$ cat src/rtl/keypad_lock_ctrl.sv
// keypad_lock_ctrl
// Programmable N-key code lock. It sits between the debounced key inputs and
// the display/sound front ends. Features: digit entry with an idle timeout, a
// one-cycle full-sequence check, a timed door-open window, and an alarm
// lockout after MAX_TRIES consecutive wrong codes. Pause freezes every timer
// but still lets digits be entered. All outputs are registered.

module keypad_lock_ctrl #(
    parameter int NUM_KEYS    = 4,
    parameter int CODE_LEN    = 4,
    parameter int MAX_TRIES   = 3,
    parameter int TIMEOUT_CYC = 1000,
    parameter int OPEN_CYC    = 2000,
    parameter int LOCKOUT_CYC = 5000,
    localparam int KW = (NUM_KEYS <= 2) ? 1 : $clog2(NUM_KEYS),
    localparam int DW = $clog2(CODE_LEN + 1),
    localparam int FW = $clog2(MAX_TRIES + 1)
) (
    input  logic                   clk,
    input  logic                   reset,
    input  logic [NUM_KEYS-1:0]    keys,
    input  logic                   Pause,
    input  logic [CODE_LEN*KW-1:0] code,
    output logic                   unlocked,
    output logic                   alarm,
    output logic                   key_ack,
    output logic                   fail,
    output logic [DW-1:0]          digit_cnt,
    output logic [FW-1:0]          fail_cnt,
    output logic [2:0]             state
);

    // State encoding is visible on the status port, so keep these values fixed.
    localparam logic [2:0] S_IDLE  = 3'd0;
    localparam logic [2:0] S_ENTRY = 3'd1;
    localparam logic [2:0] S_CHECK = 3'd2;
    localparam logic [2:0] S_OPEN  = 3'd3;
    localparam logic [2:0] S_ALARM = 3'd4;

    // One shared timer serves ENTRY, OPEN and ALARM. Only one of them is
    // active at a time, so it is sized for the longest of the three.
    localparam int TMAX_A = (TIMEOUT_CYC > OPEN_CYC) ? TIMEOUT_CYC : OPEN_CYC;
    localparam int TMAX   = (TMAX_A > LOCKOUT_CYC) ? TMAX_A : LOCKOUT_CYC;
    localparam int TW     = $clog2(TMAX + 1);

    // Each window ends on the edge where the timer already holds "length-1".
    // The timer therefore never has to count past its limit.
    localparam logic [TW-1:0] TIMEOUT_LAST = TW'(TIMEOUT_CYC - 1);
    localparam logic [TW-1:0] OPEN_LAST    = TW'(OPEN_CYC - 1);
    localparam logic [TW-1:0] LOCKOUT_LAST = TW'(LOCKOUT_CYC - 1);
    localparam logic [DW-1:0] LAST_DIGIT   = DW'(CODE_LEN - 1);
    localparam logic [FW-1:0] TRIES_LIMIT  = FW'(MAX_TRIES);

    logic [2:0]          state_reg, state_next;
    logic [TW-1:0]       timer_reg, timer_next;
    logic [DW-1:0]       digit_cnt_reg, digit_cnt_next;
    logic [FW-1:0]       fail_cnt_reg, fail_cnt_next;
    logic                unlocked_reg, unlocked_next;
    logic                alarm_reg, alarm_next;
    logic                key_ack_reg, key_ack_next;
    logic                fail_reg, fail_next;
    logic [NUM_KEYS-1:0] keys_prev_reg;

    logic                one_hot;
    logic                press;
    logic [KW-1:0]       key_idx;
    logic                store_en;
    logic [CODE_LEN-1:0] digit_ok;
    logic                code_match;
    logic [FW-1:0]       fail_cnt_inc;

    // Bit b of a key index is set for every key whose position has bit b set.
    function automatic logic [NUM_KEYS-1:0] index_mask(input int b);
        logic [NUM_KEYS-1:0] m;
        m = '0;
        for (int k = 0; k < NUM_KEYS; k++) begin
            m[k] = ((k >> b) & 1) == 1;
        end
        return m;
    endfunction

    // A press needs a new rising edge while exactly one key is down.
    // This rejects chords and extra keys pressed while another is held.
    assign one_hot = (keys != '0) && ((keys & (keys - 1'b1)) == '0);
    assign press   = one_hot && ((keys & ~keys_prev_reg) != '0);

    // One-hot to binary: each index bit ORs together the keys that set it.
    genvar gi;
    generate
        for (gi = 0; gi < KW; gi++) begin : g_idx
            assign key_idx[gi] = |(keys & index_mask(gi));
        end
    endgenerate

    // Digit buffer. Each slot holds its own register and compares against its
    // own code digit, so CHECK sees the whole sequence at once.
    generate
        for (gi = 0; gi < CODE_LEN; gi++) begin : g_digit
            logic [KW-1:0] digit_reg;

            // Capture the key index when this slot is the next to fill.
            always_ff @(posedge clk) begin
                if (reset) begin
                    digit_reg <= '0;
                end else if (store_en && (digit_cnt_reg == DW'(gi))) begin
                    digit_reg <= key_idx;
                end
            end

            assign digit_ok[gi] = (digit_reg == code[gi*KW +: KW]);
        end
    endgenerate

    assign code_match = &digit_ok;

    // Saturating failure increment; the count can never pass the alarm limit.
    assign fail_cnt_inc = (fail_cnt_reg == TRIES_LIMIT) ? fail_cnt_reg
                                                        : fail_cnt_reg + 1'b1;

    // Next-state and output decode for the lock sequencer.
    always_comb begin
        state_next     = state_reg;
        timer_next     = timer_reg;
        digit_cnt_next = digit_cnt_reg;
        fail_cnt_next  = fail_cnt_reg;
        unlocked_next  = 1'b0;
        alarm_next     = 1'b0;
        key_ack_next   = 1'b0;
        fail_next      = 1'b0;
        store_en       = 1'b0;

        case (state_reg)
            S_IDLE: begin
                if (press) begin
                    store_en       = 1'b1;
                    key_ack_next   = 1'b1;
                    digit_cnt_next = digit_cnt_reg + 1'b1;
                    timer_next     = '0;
                    state_next     = (digit_cnt_reg == LAST_DIGIT) ? S_CHECK : S_ENTRY;
                end
            end

            S_ENTRY: begin
                // Timeout takes priority over a press on the same edge.
                if (!Pause && (timer_reg == TIMEOUT_LAST)) begin
                    digit_cnt_next = '0;
                    timer_next     = '0;
                    state_next     = S_IDLE;
                end else begin
                    if (!Pause) begin
                        timer_next = timer_reg + 1'b1;
                    end
                    if (press) begin
                        store_en       = 1'b1;
                        key_ack_next   = 1'b1;
                        digit_cnt_next = digit_cnt_reg + 1'b1;
                        timer_next     = '0;
                        state_next     = (digit_cnt_reg == LAST_DIGIT) ? S_CHECK : S_ENTRY;
                    end
                end
            end

            S_CHECK: begin
                digit_cnt_next = '0;
                timer_next     = '0;
                if (code_match) begin
                    unlocked_next = 1'b1;
                    fail_cnt_next = '0;
                    state_next    = S_OPEN;
                end else begin
                    fail_next     = 1'b1;
                    fail_cnt_next = fail_cnt_inc;
                    if (fail_cnt_inc == TRIES_LIMIT) begin
                        alarm_next = 1'b1;
                        state_next = S_ALARM;
                    end else begin
                        state_next = S_IDLE;
                    end
                end
            end

            S_OPEN: begin
                unlocked_next = 1'b1;
                if (!Pause) begin
                    if (timer_reg == OPEN_LAST) begin
                        unlocked_next = 1'b0;
                        timer_next    = '0;
                        state_next    = S_IDLE;
                    end else begin
                        timer_next = timer_reg + 1'b1;
                    end
                end
            end

            S_ALARM: begin
                alarm_next = 1'b1;
                if (!Pause) begin
                    if (timer_reg == LOCKOUT_LAST) begin
                        alarm_next    = 1'b0;
                        fail_cnt_next = '0;
                        timer_next    = '0;
                        state_next    = S_IDLE;
                    end else begin
                        timer_next = timer_reg + 1'b1;
                    end
                end
            end

            default: begin
                digit_cnt_next = '0;
                timer_next     = '0;
                state_next     = S_IDLE;
            end
        endcase
    end

    // Register the sequencer state, counters and all outputs.
    always_ff @(posedge clk) begin
        if (reset) begin
            state_reg     <= S_IDLE;
            timer_reg     <= '0;
            digit_cnt_reg <= '0;
            fail_cnt_reg  <= '0;
            unlocked_reg  <= 1'b0;
            alarm_reg     <= 1'b0;
            key_ack_reg   <= 1'b0;
            fail_reg      <= 1'b0;
            keys_prev_reg <= '0;
        end else begin
            state_reg     <= state_next;
            timer_reg     <= timer_next;
            digit_cnt_reg <= digit_cnt_next;
            fail_cnt_reg  <= fail_cnt_next;
            unlocked_reg  <= unlocked_next;
            alarm_reg     <= alarm_next;
            key_ack_reg   <= key_ack_next;
            fail_reg      <= fail_next;
            keys_prev_reg <= keys;
        end
    end

    assign unlocked  = unlocked_reg;
    assign alarm     = alarm_reg;
    assign key_ack   = key_ack_reg;
    assign fail      = fail_reg;
    assign digit_cnt = digit_cnt_reg;
    assign fail_cnt  = fail_cnt_reg;
    assign state     = state_reg;

endmodule

$ cat config.mk
export PLATFORM = ihp-sg13g2
export DESIGN_NAME = keypad_lock_ctrl
export DESIGN_NICKNAME = d
export VERILOG_FILES = /design/src/rtl/keypad_lock_ctrl.sv
export SDC_FILE = /design/constraint.sdc
export NUM_CORES = 1
export LEC_CHECK = 0
export BUFFER_PORTS_ARGS = -buffer_cell sg13g2_buf_2
export CAP_MARGIN = 20
export CELL_PAD_IN_SITES_DETAIL_PLACEMENT = 0
export CELL_PAD_IN_SITES_GLOBAL_PLACEMENT = 1
export CORE_MARGIN = 20
export CORE_UTILIZATION = 42
export DETAILED_ROUTE_END_ITERATION = 10
export GPL_ROUTABILITY_DRIVEN = 0
export GPL_TIMING_DRIVEN = 0
export HOLD_SLACK_MARGIN = 0.08
export PLACE_DENSITY = 0.78
export SLEW_MARGIN = 20
export SYNTH_ARGS = -nofsm -noshare
export SYNTH_HDL_FRONTEND = slang
export SYNTH_SLANG_ARGS = --single-unit
export TNS_END_PERCENT = 5
$ cat constraint.sdc
create_clock -name clk -period 1.3 [get_ports clk]
set_input_delay 0.065 -clock clk [delete_from_list [all_inputs] [get_ports clk]]
set_output_delay 0.065 -clock clk [all_outputs]
set_load 0.005 [all_outputs]
Word-level counts from Yosys, hierarchy flattened. Cells that the tools add are included.

Multiplexer cells: 40. Reduce and logical (&&, ||, !) cells: 22. Bitwise logic cells: 4. Eq/ne operators: 22. $add $sub $neg: 4.

Operators with widths (number): $mux W13 (8); $pmux W13 S4 (1); $mux W3 (10); $pmux W3 S5 (1); $add A13 B1 Y13 const B (1); $eq A13 B10 Y1 const B (1); $eq A13 B11 Y1 const B (1); $eq A13 B13 Y1 const B (1); $eq A3 B2 Y1 const B (4); $reduce_and A4 Y1 (3); $mux W1 (10); $mux W2 (5); $ne A2 B2 Y1 const B (5); $pmux W3 S3 (1); $and A4 B4 Y4 (2); $eq A2 B2 Y1 (4); $reduce_bool A4 Y1 (2); $reduce_or A2 Y1 (4); $logic_and A1 B1 Y1 (7); $eq A3 B1 Y1 const B (2); $logic_not A3 Y1 (2); $pmux W1 S2 (3); $eq A2 B2 Y1 const B (2); $logic_not A4 Y1 (1); other kinds (11) (11).

Input port bits: 15. Logic and storage cells: 105. Bits in registers: 37. Output and inout bits: 12.

Depth between registers and ports, before layout.
Depth in word-level cells: 9. Mapped depth: 8. Gate-level depth less buffers: 6.

Worst setup path after synthesis. Ideal clock, no wire load.

Path type: reg2reg. From: reg timer_reg[0]. To: reg g_digit[0].digit_reg[0]. Required time: 1.178 ns. Stages on the path, launching flop included: 8. Period minus slack after synthesis: 1.245 ns. Arrival: 1.123 ns. Path slack: 0.055 ns. Buffers on the path: 1. Setup time: 0.122 ns. Cells stage by stage: dfrbpq_1 nand3_1 nor4_2 nand3_1 and2_1 buf_4 nand4_1 mux2_1.

Cells in the longest elaborated chain, start to end: 5.

RTL lines: from (decl) (line 55) `logic [TW-1:0] timer_reg, timer_next;`; from (signal assigned) (line 231) `timer_reg <= timer_next;`; $eq A13 B10 Y1 (line 145) `if (!Pause && (timer_reg == TIMEOUT_LAST)) begin`; $logic_and A1 B1 Y1 (line 145); $mux W1 (line 145); $pmux W1 S2 (line 132) `case (state_reg)`; $logic_and A1 B1 Y1 (line 105) `end else if (store_en && (digit_cnt_reg == DW'(gi))) begin`; to (signal assigned) (line 106) `digit_reg <= key_idx;`; to (decl) (line 99) `logic [KW-1:0] digit_reg;`.

No other way between the ends. A chain may end at the register's enable or synchronous reset.

Worst setup path after layout.
From: reg timer_reg[0]. To: reg state_reg[0], in the netlist state[0].

Cells in the longest elaborated chain, start to end: 4. Elaborated cells on any way between the ends: 9. Those cells by class: eq/ne (5); mux (2); reduce/logical (2).

RTL lines: $eq A13 B10 Y1 (line 145); $logic_and A1 B1 Y1 (line 145); $mux W3 (line 145); $pmux W3 S5 (line 132); to (signal assigned) (line 230) `state_reg <= state_next;`; to (decl) (line 54) `logic [2:0] state_reg, state_next;`.

Parallel ways exist; a longest one is shown, timed or not.

==> impl_metrics.yaml <==
floorplan:
  num_rows: 25
  core_area_mm2: 0.00939
  die_h_um: 140
  die-area_mm2: 0.0195
  initial_utilization: 0.445
  n_tap_cell: 0
  die_w_um: 140
  io_pins: 27
worst_setup_path:
  r2r-start: "timer_reg[0]"
  r2r-end: "state[0]"
  startpoint_type: "register"
  cp_slowest_cell: "and4_2"
  critPathMaxStageDelay_ns: 0.21
  ff2ff_path_depth: 7
  cp_top_family: "simple AND/OR/NAND/NOR gates"
  crit_buf_inv: 1
  cp.arrival_ns: 1.45
  crit_type: "register to register"
  end_kind: "register"
  rrSetupSlack_ns: -0.06
  cp_max_fo: 6
  cp_cell_sequence: "buf_4, and4_2, and3_1, nand3_1, a22oi_1, and2_1, a221oi_1"
  cp.required_ns: 1.39
routing:
  wl_per_cell_um: 22.6
  drt_first_pass_iters: 4
  via_per_inst: 5.67
  wirelength_mm: 8.89
  num_vias: 2230
  drt-initial-drc-count: 198
  drt.antenna.violating_nets: 0
  drcViolationCount: 0
sta:
  worst_pin_slew_ns: 0.241
  slew_violations: 0
  post-route-worst-setup-slack_ns: -0.0580
  timing.final.hold_violations: 0
  min_period_over_period: 1.04
  timing.fmax_ghz: 0.736
  slew_headroom: 0.904
  drv_fanout: 0
  rsz0062_at_grt: "yes"
  finClkSkew_ns: 0.00621
  holdWs_ns: 0.149
  min_period_ns: 1.36
  setup_violations: 12
final_layout:
  antenna_cells: 0
  seqCellArea_mm2: 0.00183
  largest_register_ffs: 13
  multi_input_area_mm2: 0.00230
  syn2layout_area_growth_pct: 29.9
  layout-drive-gt1-share: 0.226
  fill_cells: 534
  fin_nets: 407
yosys:
  avgSynthCellArea_um2: 15.1
  synth-main-ff-cell: "dfrbpq_1"
  synth_common_cells: "dfrbpq_1 (37), nor2_1 (26), nand2_1 (24)"
  synth_area_leaders: "dfrbpq_1 (43%), a221oi_1 (4.5%), nor2_1 (4.5%)"
  synth_top_area_frac: 0.434
  seq_area_frac_synth: 0.434
  synth_top_area_cell: "dfrbpq_1"
  synth_area_mm2: 0.00418
  yosysMostFrequentCell: "dfrbpq_1"
  yosys_warnings: 1
  yosys.cell_types.count: 31
  synth_seq_cells: 37
  postSynthCellCount: 277
pwr:
  p_comb_frac: 0.114
  p_leak_nw: 274
  pwr-share-seq: 0.665
  netSwitchingFraction: 0.176
  peakVddDrop_mv: 2.77
  p_sw_w: 0.000417
  clkPwrFrac: 0.221
  total_power_w: 0.00237
  internal-power_w: 0.00196
  power_density_mw_per_mm2: 437
placed_design:
  io_buffers: 25
  hpwl_mm: 6.42
  place_ws_ns: -0.369
global_routing:
  grtUsageTotal: 0.0638
  grt_max_degree: 9
  grt_pass1_wl_mm: 13.8
  grt_pass1_vias: 2195
  overflow: 0
  antenna_found_initial: 0
clock_network:
  clkTransAtPathRegs_ns: 0.04
  cts_buffer_depth: 2
  cts_tree: "built"
  htreeDepth: 3
  numClockSinks: 37
  clk_latency_ns: 0.23
  numCtsBuffers: 9
  root_buffer: "buf_4"
worst_hold_path:
  min_path_cells: 3
  hp-class: "input port to register"
  min_from: "keys[1]"
  min_to: "g_digit[2].digit_reg[0]"
status:
  status: "finished, violations left"
  violations: "negative setup slack"
flow_run:
  drv_cap: 0
[worst register-to-register path: cells and delay by family (launching register included)]
kind,cells,stage delay (ns)
compound gates,2,0.26
buf+inv,1,0.11
flops,1,0.20
simple gates,4,0.67
[per-layer routing]
layer,wire [um],global-route usage
Metal2,4550,0.166
Metal3,3820,0.0977
Metal4,516,0
Metal5,0,0
[layout make-up]
class,count,share of cell area
Inverter,11,0.0110
Timing Repair Buffer,71,0.134
Sequential cell,37,0.337
Tie cell,37,0.0495
Multi-Input combinational cell,215,0.423
Clock buffer,9,0.0241
Buffer,10,0.0184
Clock inverter,3,0.00301
[through the flow]
| stage | instances | TNS, ns | cell area, um^2 | util |
|---|---|---|---|---|
| 4_1_cts | 385 | -0.107 | 5300 | 0.564 |
| 6_report | 393 | -0.206 | 5430 | 0.578 |
| 5_1_grt | 393 | -1.98 | 5430 | 0.578 |
| 3_3_place_gp | 338 | -3.75 | 4670 | 0.497 |
| 3_5_place_dp | 348 | -6.74 | 4740 | 0.505 |
| 2_1_floorplan | 313 | 0 | 4440 | - |
[how the worst max path moves through the flow]
stage | start | endpoint | slack (ns) | depth (start not counted)
after floorplan | timer_reg[0] | g_digit[0].digit_reg[0] | 0.06 | 7
after global placement | timer_reg[0] | timer_reg[7] | -0.25 | 6
after detailed placement | timer_reg[0] | g_digit[0].digit_reg[1] | -0.37 | 8
after CTS | timer_reg[0] | timer_reg[3] | -0.02 | 14
after global routing | timer_reg[2] | g_digit[0].digit_reg[1] | -0.11 | 8
final | timer_reg[0] | state[0] | -0.06 | 7
[cells in the final DEF, fill, tap and decap left out, drive strengths merged]
| master | synthesis | final |
|---|---|---|
| nand3b | 2 | 2 |
| dfrbpq | 37 | 37 |
| a21o | 6 | 6 |
| nand3 | 11 | 11 |
| a221oi | 13 | 13 |
| dlygate4sd3 | 0 | 4 |
| xnor2 | 6 | 6 |
| and4 | 2 | 2 |
| nor2 | 28 | 28 |
| and2 | 18 | 18 |
| nor3 | 10 | 10 |
| a21oi | 20 | 20 |
| and3 | 4 | 4 |
| nand2b | 5 | 5 |
| tiehi | 1 | 37 |
| nand2 | 24 | 24 |
| a22oi | 3 | 3 |
| nand4 | 4 | 4 |
| or2 | 2 | 2 |
| nor4 | 8 | 8 |
| mux2 | 5 | 5 |
| nor2b | 16 | 16 |
| inv | 11 | 14 |
| buf | 13 | 86 |
| o21ai | 17 | 17 |
| xor2 | 11 | 11 |
[power by group through the flow]
| stage | sequential (W) | clock [W] | combinational (W) |
|---|---|---|---|
| global placement | 0.00159 | 0 | 0.000201 |
| CTS | 0.00158 | 0.000553 | 0.000252 |
| detailed placement | 0.00159 | 0 | 0.000209 |
| finish | 0.00158 | 0.000525 | 0.000271 |
| floorplan | 0.00159 | 0 | 0.000137 |
| global route | 0.00158 | 0.000593 | 0.000296 |
[logic make-up after synthesis]
kind of cell	after synthesis	synth area share
buffers and inverters	24	0.0421
flip-flops	37	0.434
XOR/XNOR	17	0.0591
AO/OA/AOI/OAI	59	0.153
AND/OR/NAND/NOR	134	0.289
other	1	0.00174
multiplexers	5	0.0217
[what timing repair did]
| item | 4_1_cts | 5_1_grt |
|---|---|---|
| hold buffers | 4 | 0 |
| hold endpoints to repair | 4 | 0 |
| resized for setup | 36 | 21 |
| setup buffers | 26 | 13 |
| setup endpoints to repair | 31 | 27 |
| pin swaps | 15 | 18 |
| gates cloned | 0 | 0 |
(Power assumes the default switching activity.)
